===== config.mk =====
export PLATFORM = asap7
export DESIGN_NAME = fifo_wr_packer
export DESIGN_NICKNAME = d
export VERILOG_FILES = /design/src/rtl/fifo_wr_packer.sv
export SDC_FILE = /design/constraint.sdc
export NUM_CORES = 1
export LEC_CHECK = 0
export ABC_AREA = 1
export BUFFER_PORTS_ARGS = -buffer_cell BUFx4_ASAP7_75t_R
export CORE_ASPECT_RATIO = 1.1
export CORE_MARGIN = 1.5
export CORE_UTILIZATION = 56
export CORNER = WC
export CTS_CLUSTER_SIZE = 20
export DETAILED_ROUTE_END_ITERATION = 12
export PLACE_DENSITY = 0.8
export SLEW_MARGIN = 0
export SYNTH_ARGS = -nofsm -noshare
export SYNTH_HDL_FRONTEND = slang
export SYNTH_SLANG_ARGS = --single-unit

===== constraint.sdc =====
# times in ps, capacitances in fF
create_clock -name write_clk -period 655 [get_ports write_clk]
set_input_delay 0 -clock write_clk [delete_from_list [all_inputs] [get_ports write_clk]]
set_output_delay 0 -clock write_clk [all_outputs]
set_load 5 [all_outputs]

===== src/rtl/fifo_wr_packer.sv =====
// Write-domain packer: gathers RATIO narrow beats into one wide FIFO entry and
// issues it through a one-entry output register. Option: FIFO_WR_PACKER_LAST_FLUSH_EN.
module fifo_wr_packer #(
    parameter int IN_BITS = 8,
    parameter int RATIO   = 4
) (
    input  logic                       write_clk,
    input  logic                       write_rst_n,
    input  logic                       s_valid,
    output logic                       s_ready,
    input  logic [IN_BITS-1:0]         s_data,
    input  logic                       s_last,
    output logic                       m_write_en,
    output logic [IN_BITS*RATIO-1:0]   m_write_data,
    input  logic                       m_write_full,
    output logic [15:0]                o_word_count
);

    localparam int OUT_BITS = IN_BITS * RATIO;
    localparam int CNT_BITS = $clog2(RATIO);
    localparam logic [CNT_BITS-1:0] LAST_LANE = CNT_BITS'(RATIO - 1);

    if (RATIO < 2 || (RATIO & (RATIO - 1)) != 0) begin : g_bad_ratio
        $fatal(1, "fifo_wr_packer: RATIO must be a power of two >= 2");
    end

    logic [CNT_BITS-1:0] cnt;
    logic [OUT_BITS-1:0] acc;
    logic [OUT_BITS-1:0] next_word;
    logic [OUT_BITS-1:0] out_data;
    logic                out_valid;
    logic [15:0]         word_count;
    logic                accept;
    logic                complete;

    assign m_write_en   = out_valid && !m_write_full;
    assign m_write_data = out_data;
    assign s_ready      = !out_valid || m_write_en;
    assign accept       = s_valid && s_ready;
    assign o_word_count = word_count;

`ifdef FIFO_WR_PACKER_LAST_FLUSH_EN
    assign complete = accept && (s_last || cnt == LAST_LANE);
`else
    logic s_last_unused;
    assign s_last_unused = s_last;
    assign complete = accept && (cnt == LAST_LANE);
`endif

    // Accumulator with the current beat merged into lane cnt.
    always_comb begin
        next_word = acc;
        for (int k = 0; k < RATIO; k++) begin
            if (CNT_BITS'(k) == cnt) begin
                next_word[k*IN_BITS +: IN_BITS] = s_data;
            end
`ifdef FIFO_WR_PACKER_LAST_FLUSH_EN
            else if (s_last && CNT_BITS'(k) > cnt) begin
                next_word[k*IN_BITS +: IN_BITS] = '0;
            end
`endif
        end
    end

    always_ff @(posedge write_clk or negedge write_rst_n) begin
        if (!write_rst_n) begin
            cnt        <= '0;
            acc        <= '0;
            out_data   <= '0;
            out_valid  <= 1'b0;
            word_count <= '0;
        end else begin
            if (accept) begin
                acc <= next_word;
                cnt <= complete ? '0 : cnt + 1'b1;
            end
            // A completing beat on a draining edge replaces the word in place.
            if (complete) begin
                out_data  <= next_word;
                out_valid <= 1'b1;
            end else if (m_write_en) begin
                out_valid <= 1'b0;
            end
            if (m_write_en) begin
                word_count <= word_count + 16'd1;
            end
        end
    end

endmodule


===== asap7_excerpts/config.mk =====
# Excerpt of asap7/config.mk
# The design's config.mk overrides what is set with ?=.
export DONT_USE_CELLS          = *x1p*_ASAP7* *xp*_ASAP7*
export DONT_USE_CELLS          += SDF* ICG*
export IO_PLACER_H             ?= M4
export IO_PLACER_V             ?= M5
export MIN_ROUTING_LAYER       ?= M2
export MIN_CLK_ROUTING_LAYER   ?= M4
export MAX_ROUTING_LAYER       ?= M7

===== asap7_excerpts/tech.lef =====
# Excerpt of asap7/lef/asap7_tech_1x_201209.lef
LAYER M1
  TYPE ROUTING ;
  DIRECTION VERTICAL ;
  PITCH 0.036 ;
  WIDTH 0.018 ;
END M1
LAYER M2
  TYPE ROUTING ;
  DIRECTION HORIZONTAL ;
  WIDTH 0.018 ;
  PITCH 0.045 0.036 ;
END M2
LAYER M3
  TYPE ROUTING ;
  DIRECTION VERTICAL ;
  PITCH 0.036 ;
  WIDTH 0.018 ;
END M3
LAYER M4
  TYPE ROUTING ;
  DIRECTION HORIZONTAL ;
  PITCH 0.048 ;
  WIDTH 0.024 ;
END M4
LAYER M5
  TYPE ROUTING ;
  DIRECTION VERTICAL ;
  PITCH 0.048 ;
  WIDTH 0.024 ;
END M5
LAYER M6
  TYPE ROUTING ;
  DIRECTION HORIZONTAL ;
  PITCH 0.064 ;
  WIDTH 0.032 ;
END M6
LAYER M7
  TYPE ROUTING ;
  DIRECTION VERTICAL ;
  PITCH 0.064 ;
  WIDTH 0.032 ;
  TYPE ROUTING ;
  DIRECTION VERTICAL ;
END M7
# Excerpt of asap7/lef/asap7sc7p5t_28_R_1x_220121a.lef
SITE asap7sc7p5t
  CLASS CORE ;
  SIZE 0.054 BY 0.270 ;
END asap7sc7p5t

===== asap7_excerpts/setRC.tcl =====
# Excerpt of asap7/setRC.tcl
# Resistance in kohm and capacitance in fF, per um of wire. Final timing uses extracted values instead.
set_layer_rc -layer M2 -resistance 4.62311E-02 -capacitance 1.84542E-01
set_layer_rc -layer M3 -resistance 3.63251E-02 -capacitance 1.53955E-01
set_layer_rc -layer M4 -resistance 2.03083E-02 -capacitance 1.89434E-01
set_layer_rc -layer M5 -resistance 1.93005E-02 -capacitance 1.71593E-01
set_layer_rc -layer M6 -resistance 1.18619E-02 -capacitance 1.76146E-01
set_layer_rc -layer M7 -resistance 1.25311E-02 -capacitance 1.47030E-01
set_wire_rc -signal -resistance 3.23151E-02 -capacitance 1.73323E-01
set_wire_rc -clock -resistance 5.13971E-02 -capacitance 1.44549E-01

===== asap7_excerpts/cells.lib =====
/* Parts of the Liberty data used for synthesis and timing (excerpt, values as in the source).
   Cells: for some kinds of gate, the type with the most instances after synthesis of run 1. Some
   cells of the worst setup path after synthesis of run 1 are included. Delay tables are given for
   some arcs of that path, cut to the rows and columns near its slews and loads. Of an arc's
   conditions, only those that set its delay on the path are kept. All files have the units and
   conditions of the first. Other cells, attributes and tables are omitted. */
/* asap7/lib/NLDM/asap7sc7p5t_AO_RVT_SS_nldm_211120.lib.gz */
library (asap7sc7p5t_AO_RVT_SS_nldm_211120) {
  delay_model : table_lookup;
  capacitive_load_unit (1,ff);
  leakage_power_unit : "1pW";
  time_unit : "1ps";
  voltage_unit : "1V";
  nom_temperature : 100;
  nom_voltage : 0.63;
  operating_conditions (PVT_0P63V_100C) {
    process : 1;
    temperature : 100;
    voltage : 0.63;
  }
  lu_table_template (delay_template_7x7_x1) {
    variable_1 : input_net_transition;
    variable_2 : total_output_net_capacitance;
  }
  cell (AO21x1_ASAP7_75t_R) {
    area : 0.08748;
    leakage_power () {
      value : 1595.57;
    }
    pin (Y) {
      direction : output;
      function : "(A1 * A2) + (B)";
      timing () {
        related_pin : "B";
        timing_sense : positive_unate;
        timing_type : combinational;
        when : "(!A1 * A2)";
        cell_fall (delay_template_7x7_x1) {
          index_1 ("10, 20");
          index_2 ("1.44, 2.88");
          values ( \
            "37.1781, 45.1118", \
            "39.5338, 47.4676" \
          );
        }
      }
    }
    pin (A1) {
      direction : input;
      capacitance : 0.514506;
    }
    pin (A2) {
      direction : input;
      capacitance : 0.528252;
    }
    pin (B) {
      direction : input;
      capacitance : 0.529141;
    }
  }
}
/* asap7/lib/NLDM/asap7sc7p5t_INVBUF_RVT_SS_nldm_220122.lib.gz */
library (asap7sc7p5t_INVBUF_RVT_SS_nldm_211120) {
  lu_table_template (delay_template_7x7_x1) {
    variable_1 : input_net_transition;
    variable_2 : total_output_net_capacitance;
  }
  cell (BUFx3_ASAP7_75t_R) {
    area : 0.08748;
    pin (Y) {
      direction : output;
      function : "A";
      timing () {
        related_pin : "A";
        timing_sense : positive_unate;
        timing_type : combinational;
        cell_rise (delay_template_7x7_x1) {
          index_1 ("40, 80");
          index_2 ("5.76, 11.52");
          values ( \
            "44.2903, 56.9299", \
            "54.324, 67.0602" \
          );
        }
      }
    }
    pin (A) {
      direction : input;
      capacitance : 0.587707;
    }
  }
  cell (INVx1_ASAP7_75t_R) {
    area : 0.04374;
    leakage_power () {
      value : 707.158;
    }
    pin (Y) {
      direction : output;
      function : "!A";
      timing () {
        related_pin : "A";
        timing_sense : negative_unate;
        timing_type : combinational;
        cell_fall (delay_template_7x7_x1) {
          index_1 ("80, 160");
          index_2 ("1.44, 2.88, 5.76");
          values ( \
            "32.2549, 44.0278, 61.344", \
            "43.8698, 60.0924, 84.6722" \
          );
        }
      }
    }
    pin (A) {
      direction : input;
      capacitance : 0.578766;
    }
  }
}
/* asap7/lib/NLDM/asap7sc7p5t_OA_RVT_SS_nldm_211120.lib.gz */
library (asap7sc7p5t_OA_RVT_SS_nldm_211120) {
  lu_table_template (delay_template_7x7_x1) {
    variable_1 : input_net_transition;
    variable_2 : total_output_net_capacitance;
  }
  cell (OAI21x1_ASAP7_75t_R) {
    area : 0.11664;
    pin (Y) {
      direction : output;
      function : "(!A1 * !A2) + (!B)";
      timing () {
        related_pin : "A2";
        timing_sense : negative_unate;
        timing_type : combinational;
        cell_rise (delay_template_7x7_x1) {
          index_1 ("20, 40");
          index_2 ("0.72, 1.44");
          values ( \
            "18.913, 23.5581", \
            "23.016, 28.2691" \
          );
        }
      }
    }
    pin (A1) {
      direction : input;
      capacitance : 1.02824;
    }
    pin (A2) {
      direction : input;
      capacitance : 0.874367;
    }
    pin (B) {
      direction : input;
      capacitance : 1.16756;
    }
  }
}
/* asap7/lib/NLDM/asap7sc7p5t_SEQ_RVT_SS_nldm_220123.lib */
library (asap7sc7p5t_SEQ_RVT_SS_nldm_220123) {
  lu_table_template (delay_template_7x7) {
    variable_1 : input_net_transition;
    variable_2 : total_output_net_capacitance;
  }
  cell (DFFASRHQNx1_ASAP7_75t_R) {
    area : 0.37908;
    leakage_power () {
      value : 4004.39;
    }
    pin (QN) {
      direction : output;
      function : "IQN";
      timing () {
        related_pin : "CLK";
        timing_sense : non_unate;
        timing_type : rising_edge;
        cell_rise (delay_template_7x7) {
          index_1 ("5, 10");
          index_2 ("1.44, 2.88, 5.76");
          values ( \
            "83.5419, 97.0244, 119.339", \
            "85.3986, 98.8772, 121.191" \
          );
        }
      }
    }
    pin (CLK) {
      direction : input;
      capacitance : 0.433982;
    }
    pin (D) {
      direction : input;
      capacitance : 0.527811;
    }
    pin (RESETN) {
      direction : input;
      capacitance : 0.704025;
    }
    pin (SETN) {
      direction : input;
      capacitance : 1.02641;
    }
    ff (IQN,IQNN) {
      clear : "!SETN";
      clocked_on : "CLK";
      next_state : "!D";
      preset : "!RESETN";
    }
  }
}
/* asap7/lib/NLDM/asap7sc7p5t_SIMPLE_RVT_SS_nldm_211120.lib.gz */
library (asap7sc7p5t_SIMPLE_RVT_SS_nldm_211120) {
  lu_table_template (delay_template_7x7_x1) {
    variable_1 : input_net_transition;
    variable_2 : total_output_net_capacitance;
  }
  cell (NOR2x1_ASAP7_75t_R) {
    area : 0.08748;
    leakage_power () {
      value : 1352.53;
    }
    pin (Y) {
      direction : output;
      function : "(!A * !B)";
      timing () {
        related_pin : "B";
        timing_sense : negative_unate;
        timing_type : combinational;
        cell_fall (delay_template_7x7_x1) {
          index_1 ("20, 40");
          index_2 ("0.72, 1.44, 2.88");
          values ( \
            "15.4593, 19.281, 26.4083", \
            "20.5977, 25.8017, 33.9297" \
          );
        }
      }
    }
    pin (A) {
      direction : input;
      capacitance : 0.940205;
    }
    pin (B) {
      direction : input;
      capacitance : 0.955654;
    }
  }
}

### Word level (Yosys, flattened, before mapping)

Index checks and enable logic that the tools add are counted.

* $add $sub $neg: 2
* equality and inequality tests: 4
* muxes and demuxes: 7
* reduce and logical (&&, ||, !) cells: 8

Operator list (count)
* 2-to-1 mux 8 bit: 4
* adder 16 x 1 -> 16 bit (second input constant): 1
* == test 2 bit (first input constant): 2
* logical AND 1 bit: 3
* adder 2 x 1 -> 2 bit (second input constant): 1
* == test 1 x 2 -> 1 bit (first input constant): 1
* == test 2 bit (second input constant): 1
* logical NOT 1 bit: 2
* logical NOT 2 bit: 1
* 2-to-1 mux 1 bit: 2
* 2-to-1 mux 2 bit: 1
* nonzero test 2 bit: 1
* logical OR 1 bit: 1

* register bits after elaboration: 83
* output and inout port bits: 50
* word-level logic and storage cells: 26

### Longest topological paths before layout

Gate-level depths: netlist of run 1.

* depth in word-level cells: 6
* gate-level depth with buffers: 8

### Worst setup path before layout of run 1

Ideal clock, no wire load.

* path type: register -> register
* start point: reg cnt[0]
* end point: reg acc[14]
* library setup time: 38.1 ps
* data arrival time: 327.0 ps
* required time: 616.9 ps
* slack: 289.9 ps
* cell stages (with the launch flop): 7
* clock period less this slack: 365.1 ps
* cells stage by stage: DFFASRHQNx1 -> INVx1 -> NAND2x2 -> BUFx3 -> NOR2x1 -> AO21x1 -> OAI21x1

* word-level cells in the longest chain between the ends: 2

RTL lines
* from (decl): line 27 `logic [CNT_BITS-1:0] cnt;`
* from (signal assigned): line 75 `cnt <= complete ? '0 : cnt + 1'b1;`
* == test 1 x 2 -> 1 bit: line 54 `if (CNT_BITS'(k) == cnt) begin`
* 2-to-1 mux 8 bit: line 54
* to (signal assigned): line 74 `acc <= next_word;`
* to (decl): line 28 `logic [OUT_BITS-1:0] acc;`

No other way between the ends.
A chain may end at the register's enable or synchronous reset.

### Worst setup path in the final report of run 1

* start point: reg out_valid
* end point: reg acc[21]

* word-level cells in the longest chain between the ends: 3
* elaborated cells on any way between the ends: 4
* classes of those cells: reduce/logical: 4

RTL lines
* from (decl): line 31 `logic out_valid;`
* from (signal assigned): line 70 `out_valid <= 1'b0;`
* from (signal assigned): line 80 `out_valid <= 1'b1;`
* from (signal assigned): line 82 `out_valid <= 1'b0;`
* logical NOT 1 bit or logical AND 1 bit (tied branches): line 38, 36
* logical OR 1 bit *: line 38 `assign s_ready = !out_valid || m_write_en;`
* logical AND 1 bit *: line 39 `assign accept = s_valid && s_ready;`

Every way passes the cells marked *; elsewhere a longest branch is shown, timed or not.

### Use of the excerpt's cells after synthesis of run 1

Cells by type
* DFFASRHQNx1: count 75, area 28.431 um^2
* NOR2x1: count 72, area 6.299 um^2
* INVx1: count 55, area 2.406 um^2
* AO21x1: count 51, area 4.461 um^2
* OAI21x1: count 28, area 3.266 um^2
* BUFx3: count 7, area 0.612 um^2
* types not in the excerpt (16): count 97, area 11.868 um^2
* total: count 385, area 57.343 um^2

### Slew, load and delay along the worst setup path after synthesis of run 1

Ideal clock, no wire load.

* path type: register -> register
* launch clock arrival: 0.0 ps

Arc by arc
* DFFASRHQNx1: arc CLK to QN, transitions rise to rise, input transition 0.0 ps, fanout 4, load capacitance 4.25 fF, arc delay 105.8 ps, output arrival 105.8 ps
* INVx1: arc A to Y, transitions rise to fall, input transition 80.6 ps, fanout 3, load capacitance 3.33 fF, arc delay 46.9 ps, output arrival 152.6 ps
* NAND2x2: arc B to Y, transitions fall to rise, input transition 51.0 ps, fanout 7, load capacitance 6.32 fF, arc delay 45.0 ps, output arrival 197.7 ps
* BUFx3: arc A to Y, transitions rise to rise, input transition 66.6 ps, fanout 10, load capacitance 6.14 fF, arc delay 51.8 ps, output arrival 249.5 ps
* NOR2x1: arc B to Y, transitions rise to fall, input transition 36.3 ps, fanout 1, load capacitance 0.53 fF, arc delay 18.3 ps, output arrival 267.8 ps
* AO21x1: arc B to Y, transitions fall to fall, input transition 16.4 ps, fanout 2, load capacitance 1.76 fF, arc delay 40.4 ps, output arrival 308.2 ps
* OAI21x1: arc A2 to Y, transitions fall to rise, input transition 25.4 ps, fanout 1, load capacitance 0.53 fF, arc delay 18.7 ps, output arrival 327.0 ps

* data arrival time: 327.0 ps
* required time: 616.9 ps
* slack: 289.9 ps

==> results by group, run 1 <==
Status
  • Status: finished, final reports clean

Power and ir drop
  • Reg power frac: 35.2%
  • Combinational Power Share: 52.8%
  • Leak Pwr: 674.5 nW
  • Clock power share: 12.1%
  • Pwr Total: 0.5563 mW
  • Internal power: 0.3192 mW
  • Psw: 0.2365 mW
  • Pwr/cell area: 7782 nW/um2
  • VDD IR max: 3059 uV
  • Sw Share: 42.51%

Critical path
  • Worst-path maximum fanout: 27
  • Worst Reg2Reg Path Length in Cells: 6
  • CP startpoint: out_valid
  • RR Endpoint: acc[21]
  • Worst reg2reg startpoint: out_valid
  • Flop-to-flop setup slack: 180 ps
  • Worst setup path end: acc[21]
  • WP data arrival: 538 ps
  • Critical path class: flop to flop
  • Setup crit start kind: flop
  • Worst Setup End Kind: flop
  • WP data required: 718 ps

Placed design
  • Inst Count DP: 583
  • Routability congestion estimate: 0.5403
  • HPWL Detailed: 749.4 um
  • I/O Buffers: 61

Detailed routing
  • WL/cell: 1.721 um
  • Detailed router's first-iteration violation count: 167
  • Wirelength, routed: 1096 um
  • Via count: 4004
  • ANT nets after route: 0
  • DRC viols: 0
  • Vias per inst: 6.286
  • DRT Pass-1 Iters: 4

Floorplanning
  • Row cnt: 38
  • Die height: 13.61 um
  • Initial core utilization: 58.15%
  • I/O Pins: 63
  • Die Wd: 12.65 um
  • Die Area: 172.2 um2
  • Core ar.: 98.62 um2

Synthesis
  • Compound-gate portion of the synthesized area: 20.39%
  • Cell taking the most area after synthesis: DFFASRHQNx1
  • Post-Syn Area: 57.34 um2
  • Sequential-to-total area share from yosys stat: 49.58%
  • Synth Warn #: 1
  • Syn Inst Count: 385
  • Largest family of logic cells by synthesized area: compound AO/OA/AOI/OAI gates
  • Avg Synthesized Cell Area: 0.1489 um2
  • Async S/R FF share, synth: 100.0%
  • Top-area cell type share of the netlist area: 49.58%
  • Top-count cell post-synth: DFFASRHQNx1
  • #FFs+latches synth: 75
  • Yosys cell types: 22
  • Top post-synthesis cells by area: DFFASRHQNx1 50%, NOR2x1 11%, AO21x1 7.8%, AOI21x1 6.9%, OAI21x1 5.7%
  • XOR/XNOR Fraction of Synth Area: 2.517%
  • Top_reg_cell synth: DFFASRHQNx1
  • Commonest cells post-synth: 75 x DFFASRHQNx1, 72 x NOR2x1, 55 x INVx1
  • Area share of fa/ha/maj cells after synthesis: 0%
  • Simple-gate share of the synthesized area: 18.66%

Layout
  • Nets: 569
  • Final Core Density: 72.49%
  • Non-Filler Instances: 637
  • Fraction of layout cells with a size suffix above 1: 26.38%
  • Area delta synth->final: 24.66%
  • Ant. Diodes: 0

Timing
  • Clk_skew: 8.769 ps
  • Setup TNS: 0 ps
  • Worst-Margin Slew: 226.7 ps
  • Relative slew slack: 29.16%
  • Tcrit/Tclk final: 72.51%
  • Final Setup Violations: 0
  • Period minus WS final: 474.9 ps
  • RSZ-0062 raised after global routing: false
  • Hold Violations, Final: 0
  • Final Max Tran Viols: 0
  • FMAX: 2106 MHz

Flow run
  • Max-cap viol count: 0

Global routing
  • Vias in the first global route: 3603
  • Congestion Overflow GR: 0
  • Largest net degree at the start of global routing: 47
  • First-pass GRT wire length: 1808 um
  • GRT Total Usage: 8.096%

CTS
  • CTS tree: built
  • Worst-skew pair later-pin latency: 100 ps
  • Clock slew at reported path FFs: 53 ps
  • CTS Sinks: 75
  • CTS Buffer Depth: 2
  • Post-CTS setup buffer count: 0
  • Clock root buffer: BUFx2
  • TritonCTS buffer count: 9
  • H-tree Lvls: 3
  • # hold bufs at CTS: 35

Hold path
  • Hold Path Class: primary input to flop
-- power by group through the flow --
| stage | clock network [mW] | registers (mW) | logic [mW] |
|---|---|---|---|
| global route | 0.0709 | 0.198 | 0.309 |
| finish | 0.0671 | 0.196 | 0.294 |
| detailed placement | 0 | 0.199 | 0.290 |
| floorplan | 0 | 0.195 | 0.236 |
| global placement | 0 | 0.198 | 0.287 |
| CTS | 0.0676 | 0.196 | 0.295 |
-- critical path: stages (launching register included) --
cell         delay [ps]
DFFASRHQNx1         114
INVx2                23
NAND2x2              18
BUFx2                87
AND2x2               65
INVx2                81
OAI21x1              40
-- per-stage QoR --
step / area (um2) / setup WS (ps) / hold slack, ps
floorplan: 60.58 / 289.9 / -28.25
CTS: 71.27 / 184.5 / 0.1048
global route: 71.49 / 156.0 / 4.801
global placement: 67.01 / 196.1 / 43.82
detailed placement: 67.01 / 196.3 / 43.99
finish: 71.49 / 180.1 / 10.47
-- worst min path at each step --
stage | startpoint | end | slack (ps) | cells past startpoint
6_report | m_write_full | o_word_count[1] | 10 | 6
5_1_grt | m_write_full | o_word_count[1] | 5 | 6
4_1_cts | s_data[4] | acc[12] | 0.1 | 5
3_5_place_dp | write_rst_n | o_word_count[5] | 44 | 1
3_3_place_gp | write_rst_n | o_word_count[5] | 44 | 1
2_1_floorplan | write_rst_n | acc[0] | -28 | 0
-- registers in the layout, summed over array words and instances, names as in the netlist --
name	flops
m_write_data	32
acc	24
o_word_count	16
cnt	2
out_valid	1
-- final cells by class --
cell class              instances  area, um2
flip-flops and latches         75      28.43
multi-input cells             233      23.84
well taps                      76      2.216
inverters                      59      2.668
fillers                       506      27.13
tie cells                      75      3.281
repair buffers                103      9.419
clock buffers                  16      1.633
-- cells by family (layout without fill, tap and decap cells) --
| family | Yosys count | in the layout |
|---|---|---|
| AOI/OAI and AO/OA | 113 | 113 |
| and+or+nand+nor | 111 | 111 |
| buffers and inverters | 76 | 178 |
| DFF | 75 | 75 |
| xor gates and xnor gates | 9 | 9 |
| other | 1 | 75 |
-- cells in the final DEF (no fill, tap or decap) --
cell	netlist	final
DFFASRHQNx1	75	75
TIEHIx1	1	75
NOR2x1	72	72
BUFx4	0	61
INVx1	55	55
AO21x1	51	51
BUFx2	4	51
AOI21x1	34	34
OAI21x1	28	28
NAND2x1	15	15
XOR2x2	9	9
AND2x2	7	7
NAND3x1	6	6
NOR2x2	5	5
INVx2	3	3
NAND2x2	3	3
BUFx8	0	2
BUFx10	0	2
AND3x2	1	1
INVx4	1	1
NOR3x1	1	1
AND3x1	1	1
BUFx6f	1	1
BUFx3	7	1
BUFx5	0	1
-- layer usage --
layer,global-route usage [%],routed length (um)
M6,0,0
M5,3.361,46
M3,15.69,546
M2,18.66,376
M4,2.156,126
M7,0,0
No activity file was read; power rests on OpenSTA's default activity.
==> run 2: changes to the inputs <==
CORE_UTILIZATION = 52   (was 56)
PLACE_DENSITY = 0.78   (was 0.8)
clock period = 380 ps   (was 655 ps; I/O delays follow)
==> results by group, run 2 (synthesis gave the netlist of run 1 again) <==
Status
  • Status: finished, final reports clean

Timing
  • Clk_skew: 5.607 ps
  • Relative slew slack: 63.90%
  • Hold Slack: 5.426 ps
  • Tcrit/Tclk final: 96.62%
  • Final Setup Violations: 0
  • Worst-Margin Slew: 115.5 ps
  • FMAX: 2724 MHz
  • Setup TNS: 0 ps
  • Period minus WS final: 367.1 ps
  • Final Max Tran Viols: 0
  • Hold Violations, Final: 0

Critical path
  • Flop-to-flop setup slack: 13 ps
  • WP data required: 437 ps
  • Critical path class: flop to flop
  • Critical path buffers and inverters: 2
  • Worst-path maximum fanout: 15
  • WP data arrival: 425 ps
  • Worst reg2reg startpoint: cnt[1]
  • Max incr delay on CP: 126 ps
  • RR Endpoint: acc[18]
  • Worst Setup End Kind: flop
  • CP delay by family, top: flip-flops
  • Setup crit start kind: flop
  • Crit path cell chain: INVx1, NAND2x2, BUFx2, AO21x1, OAI21x1
  • Worst Reg2Reg Path Length in Cells: 5
  • Worst path slowest cell: DFFASRHQNx1

CTS
  • TritonCTS buffer count: 9
  • CTS tree: built
  • H-tree Lvls: 3
  • Clock slew at reported path FFs: 34 ps
  • CTS Buffer Depth: 2
  • Clock root buffer: BUFx4
  • CTS Sinks: 75
  • Worst-skew pair later-pin latency: 91 ps

Global routing
  • First-pass GRT wire length: 1763 um
  • Vias in the first global route: 3710
  • Congestion Overflow GR: 0
  • Largest net degree at the start of global routing: 55
  • GRT Total Usage: 7.516%

Floorplanning
  • Die height: 14.01 um
  • I/O Pins: 63
  • Die Area: 182.3 um2
  • Core ar.: 107.9 um2
  • Row cnt: 40
  • Initial core utilization: 53.15%
  • Die Wd: 13.01 um

Power and ir drop
  • VDD IR max: 7405 uV
  • Reg power frac: 34.6%
  • Internal power: 0.5642 mW
  • Clock power share: 12.2%
  • Sw Share: 41.89%
  • Psw: 0.4072 mW
  • Combinational Power Share: 53.2%
  • Leak Pwr: 686.5 nW
  • Pwr/cell area: 13520 nW/um2

Detailed routing
  • DRC viols: 0
  • ANT nets after route: 0
  • WL/cell: 1.652 um
  • Via count: 3824
  • Wirelength, routed: 1054 um
  • Detailed router's first-iteration violation count: 92
  • DRT Pass-1 Iters: 3
  • Vias per inst: 5.994

Placed design
  • Routability congestion estimate: 0.5573
  • I/O Buffers: 61
  • Placed cell area: 68.22 um2
  • HPWL Detailed: 767.8 um
  • Inst Count DP: 597

Layout
  • Area delta synth->final: 25.40%
  • Nets: 566
  • Non-Filler Instances: 638
  • Cell area after layout: 71.91 um2
  • Most frequent cells in the layout: 75 x DFFASRHQNx1, 75 x TIEHIx1, 72 x NOR2x1, 70 x BUFx4, 54 x INVx1
  • Area of the multi-input gates: 23.84 um2
  • Fill cells: 599
  • Seq. cell area: 28.43 um2
  • Final Core Density: 66.65%
  • Largest register FFs: 32
  • Ant. Diodes: 0
  • Fraction of layout cells with a size suffix above 1: 26.16%

Hold path
  • Hold Path Class: primary input to asynchronous set/reset pin

Flow run
  • Max-cap viol count: 0
run 2: changes by cell type in the layout (fill, tap and decap cells not counted), sizes merged:
cell,change
BUF,-4
INV,+1
run 2: how the worst max path moves through the flow:
stage / from / endpoint / slack, ps / cells past startpoint
floorplan: cnt[0] / acc[14] / 15 / 6
global placement: cnt[1] / acc[18] / 25 / 5
detailed placement: out_valid / o_word_count[10] / 18 / 7
CTS: out_valid / s_ready / 5 / 4
global route: cnt[1] / acc[17] / -0.4 / 5
finish: cnt[1] / acc[18] / 13 / 5
run 2: repair_timing:
| action | in CTS | in global routing |
|---|---|---|
| hold buffers | 23 | 0 |
| hold endpoints to repair | 113 | 0 |
| setup buffers | 0 | 2 |
| setup endpoints to repair | 0 | 3 |
run 2: area by class of cell:
class                   instances  share of cell area (%)
clock inverters                 1                  0.1014
well taps                      80                   3.244
multi-input cells             233                   33.15
inverters                      59                   3.731
tie cells                      75                   4.562
clock buffers                  15                   2.311
repair buffers                100                   13.36
flip-flops and latches         75                   39.54
run 2: per-layer routing:
metal	GRT usage, %	routed length, um
M2	16.50	367
M7	0	0
M6	0	0
M3	15.28	537
M5	2.573	37
M4	2.450	111
run 2: metrics by stage:
step                power (mW)  setup slack (ps)
global placement        0.8462             24.64
global route             1.011           -0.4011
CTS                     0.9747             4.868
finish                  0.9721             12.86
detailed placement      0.8539             17.91
floorplan               0.7433             14.94
run 2: power by group through the flow:
stage	sequential [mW]	clock [mW]	combinational, mW
4_1_cts	0.336	0.121	0.518
3_3_place_gp	0.339	0	0.508
5_1_grt	0.341	0.126	0.544
3_5_place_dp	0.341	0	0.513
2_1_floorplan	0.337	0	0.407
6_report	0.336	0.119	0.517
run 2: worst register-to-register path, stage delays in order (launching register included):
cell	delay (ps)
DFFASRHQNx1	126
INVx1	46
NAND2x2	49
BUFx2	52
AO21x1	40
OAI21x1	22
==> run 3: changes to the inputs <==
ABC_AREA = unset   (was 1)
CORE_UTILIZATION = 51   (was 52)
PLACE_DENSITY = 0.77   (was 0.78)
==> results by group, run 3 <==
Timing
  • Worst-Margin Slew: 178.1 ps
  • Tcrit/Tclk final: 107.8%
  • Hold Violations, Final: 0
  • FMAX: 2441 MHz
  • RSZ-0062 raised after global routing: true
  • Relative slew slack: 44.35%
  • Final Setup Violations: 9
  • Period minus WS final: 409.6 ps
  • Final Max Tran Viols: 0
  • Post-route setup slack: -29.59 ps
  • Clk_skew: 9.043 ps

Critical path
  • RR Endpoint: o_word_count[12]
  • WP data required: 444 ps
  • Worst path slowest cell: DFFASRHQNx1
  • Max incr delay on CP: 101 ps
  • WP data arrival: 474 ps
  • Worst-path maximum fanout: 5
  • Worst Setup End Kind: flop
  • Worst Reg2Reg Path Length in Cells: 4
  • Crit path cell chain: OR5x2, OR4x2, OR4x1, XNOR2x1
  • Critical path class: flop to flop
  • Worst reg2reg startpoint: o_word_count[2]
  • Flop-to-flop setup slack: -30 ps
  • Setup crit start kind: flop

Layout
  • Seq. cell area: 28.43 um2
  • Fill cells: 492
  • Fraction of layout cells with a size suffix above 1: 38.46%
  • Non-Filler Instances: 583
  • Area delta synth->final: 33.34%
  • Cell area after layout: 66.65 um2
  • Area of the multi-input gates: 17.60 um2
  • Ant. Diodes: 0
  • Nets: 516
  • Most frequent cells in the layout: 75 x DFFASRHQNx1, 75 x TIEHIx1, 63 x BUFx2, 61 x BUFx4, 60 x INVx1
  • Largest register FFs: 32

Power and ir drop
  • VDD IR max: 5377 uV
  • Reg power frac: 39.1%
  • Pwr/cell area: 13790 nW/um2
  • Combinational Power Share: 49.6%
  • Leak Pwr: 612.0 nW
  • Psw: 0.3589 mW
  • Clock power share: 11.3%
  • Internal power: 0.5597 mW
  • Sw Share: 39.04%

CTS
  • Worst-skew pair later-pin latency: 97 ps
  • H-tree Lvls: 3
  • Clock root buffer: BUFx2
  • Clock slew at reported path FFs: 50 ps
  • TritonCTS buffer count: 9
  • CTS Buffer Depth: 2
  • CTS tree: built
  • CTS Sinks: 75

Detailed routing
  • Vias per inst: 5.810
  • ANT nets after route: 0
  • Via count: 3387
  • Detailed router's first-iteration violation count: 107
  • DRT Pass-1 Iters: 3
  • Wirelength, routed: 922 um
  • DRC viols: 0
  • WL/cell: 1.581 um

Floorplanning
  • Die height: 13.38 um
  • Initial core utilization: 51.84%
  • Die Area: 166.4 um2
  • Die Wd: 12.44 um
  • I/O Pins: 63
  • Row cnt: 38
  • Core ar.: 96.40 um2

Synthesis
  • Async S/R FF share, synth: 100.0%
  • Top post-synthesis cells by area: DFFASRHQNx1 57%, AOI21x1 9.1%, OA21x2 6.7%, INVx1 5.3%, XNOR2x2 3.2%
  • Syn Inst Count: 313
  • Top_reg_cell synth: DFFASRHQNx1
  • Top-count cell post-synth: DFFASRHQNx1
  • Yosys cell types: 23
  • Sequential-to-total area share from yosys stat: 56.88%
  • Synth Warn #: 1
  • Post-Syn Area: 49.98 um2
  • Top-area cell type share of the netlist area: 56.88%
  • Avg Synthesized Cell Area: 0.1597 um2
  • Commonest cells post-synth: 75 x DFFASRHQNx1, 61 x INVx1, 39 x AOI21x1
  • Cell taking the most area after synthesis: DFFASRHQNx1
  • #FFs+latches synth: 75

Global routing
  • First-pass GRT wire length: 1557 um
  • GRT Total Usage: 7.297%
  • GRT busiest layer: M2
  • Global-route M4 utilization: 2.795%
  • M3 usage: 14.87%
  • Largest net degree at the start of global routing: 42
  • Vias in the first global route: 3262
  • Global routing usage on M2: 15.54%
  • Congestion Overflow GR: 0

Placed design
  • Routability congestion estimate: 0.5221
  • I/O Buffers: 61
  • HPWL Detailed: 673.8 um
  • Post-Place Worst Slack: -32.88 ps
  • Inst Count DP: 529
  • Placed cell area: 62.05 um2

Status
  • Status: finished with violations
  • Violated checks: setup timing

Hold path
  • Hold Path Class: primary input to flop
  • Hold_sp: m_write_full
  • Worst Hold Path EP: out_valid
  • Hold path depth: 4

Flow run
  • Max-cap viol count: 0
-- run 3: cell types whose count changed in the layout (fill, tap and decap cells not counted), moves of 10 or more --
| cell | delta |
|---|---|
| AND3x1 | +15 |
| XNOR2x2 | +10 |
| OAI21x1 | -16 |
| OR3x1 | +13 |
| NOR2x1 | -70 |
| OA21x2 | +33 |
| BUFx2 | +30 |
| AO21x1 | -49 |
-- run 3: through the flow --
| step | hold slack (ps) | setup TNS (ps) | util, % | total power, mW |
|---|---|---|---|---|
| 5_1_grt | 2.939 | -191.1 | 69.13 | 0.9544 |
| 3_3_place_gp | 44.12 | -58.84 | 64.37 | 0.8015 |
| 3_5_place_dp | 44.62 | -94.34 | 64.37 | 0.8070 |
| 4_1_cts | 0.6686 | -151.8 | 68.81 | 0.9216 |
| 2_1_floorplan | -28.25 | -216.3 | - | 0.6743 |
| 6_report | 10.33 | -144.4 | 69.13 | 0.9192 |
-- run 3: worst max-delay path by stage --
stage / startpoint / endpoint / slack (ps) / depth (start not counted)
finish: o_word_count[2] / o_word_count[12] / -30 / 4
global route: o_word_count[2] / o_word_count[12] / -35 / 4
CTS: o_word_count[2] / o_word_count[12] / -32 / 4
detailed placement: o_word_count[2] / o_word_count[12] / -33 / 4
global placement: o_word_count[2] / o_word_count[12] / -23 / 4
floorplan: out_valid / o_word_count[12] / -54 / 5
-- run 3: metal layers --
| metal | vias to the layer above | wire length (um) |
|---|---|---|
| M1 | 1301 | - |
| M2 | 1843 | 312 |
| M3 | 198 | 482 |
| M4 | 45 | 91 |
| M5 | 0 | 36 |
| M6 | 0 | 0 |
| M7 | - | 0 |
-- run 3: cells by family (layout without fill, tap and decap cells) --
group | Yosys count | in the layout | share of synthesized area (%)
buffers and inverters | 78 | 198 | 8.110
other | 1 | 75 | 0.08751
AND/OR/NAND/NOR | 56 | 56 | 10.27
AO/OA/AOI/OAI | 90 | 90 | 20.39
flip-flops | 75 | 75 | 56.88
XOR/XNOR | 13 | 13 | 4.259
-- run 3: repair_timing --
item                                   4_1_cts  5_1_grt
setup endpoints to repair                    9       10
setup buffers                                2        3
hold buffers                                33        1
endpoints found under the hold margin       80        1
pin swaps                                    2        2
-- run 3: layout make-up --
class                   count  area share [%]
clock inverters             1          0.1094
multi-input cells         159           26.41
tie cells                  75           4.922
inverters                  61           4.025
flip-flops and latches     75           42.66
clock buffers              14           2.035
repair buffers            122           16.52
well taps                  76           3.325
-- run 3: power by group through the flow --
stage | registers [mW] | logic [mW] | clock network, mW
6_report | 0.359 | 0.456 | 0.104
5_1_grt | 0.365 | 0.478 | 0.111
4_1_cts | 0.360 | 0.457 | 0.105
3_5_place_dp | 0.366 | 0.441 | 0
3_3_place_gp | 0.364 | 0.438 | 0
2_1_floorplan | 0.363 | 0.311 | 0
-- run 3: worst max-delay path: cells and delay by family, from the launching register on --
family | cells | cell delay [ps]
and+or+nand+nor | 3 | 250
DFF | 1 | 101
xor gates and xnor gates | 1 | 25
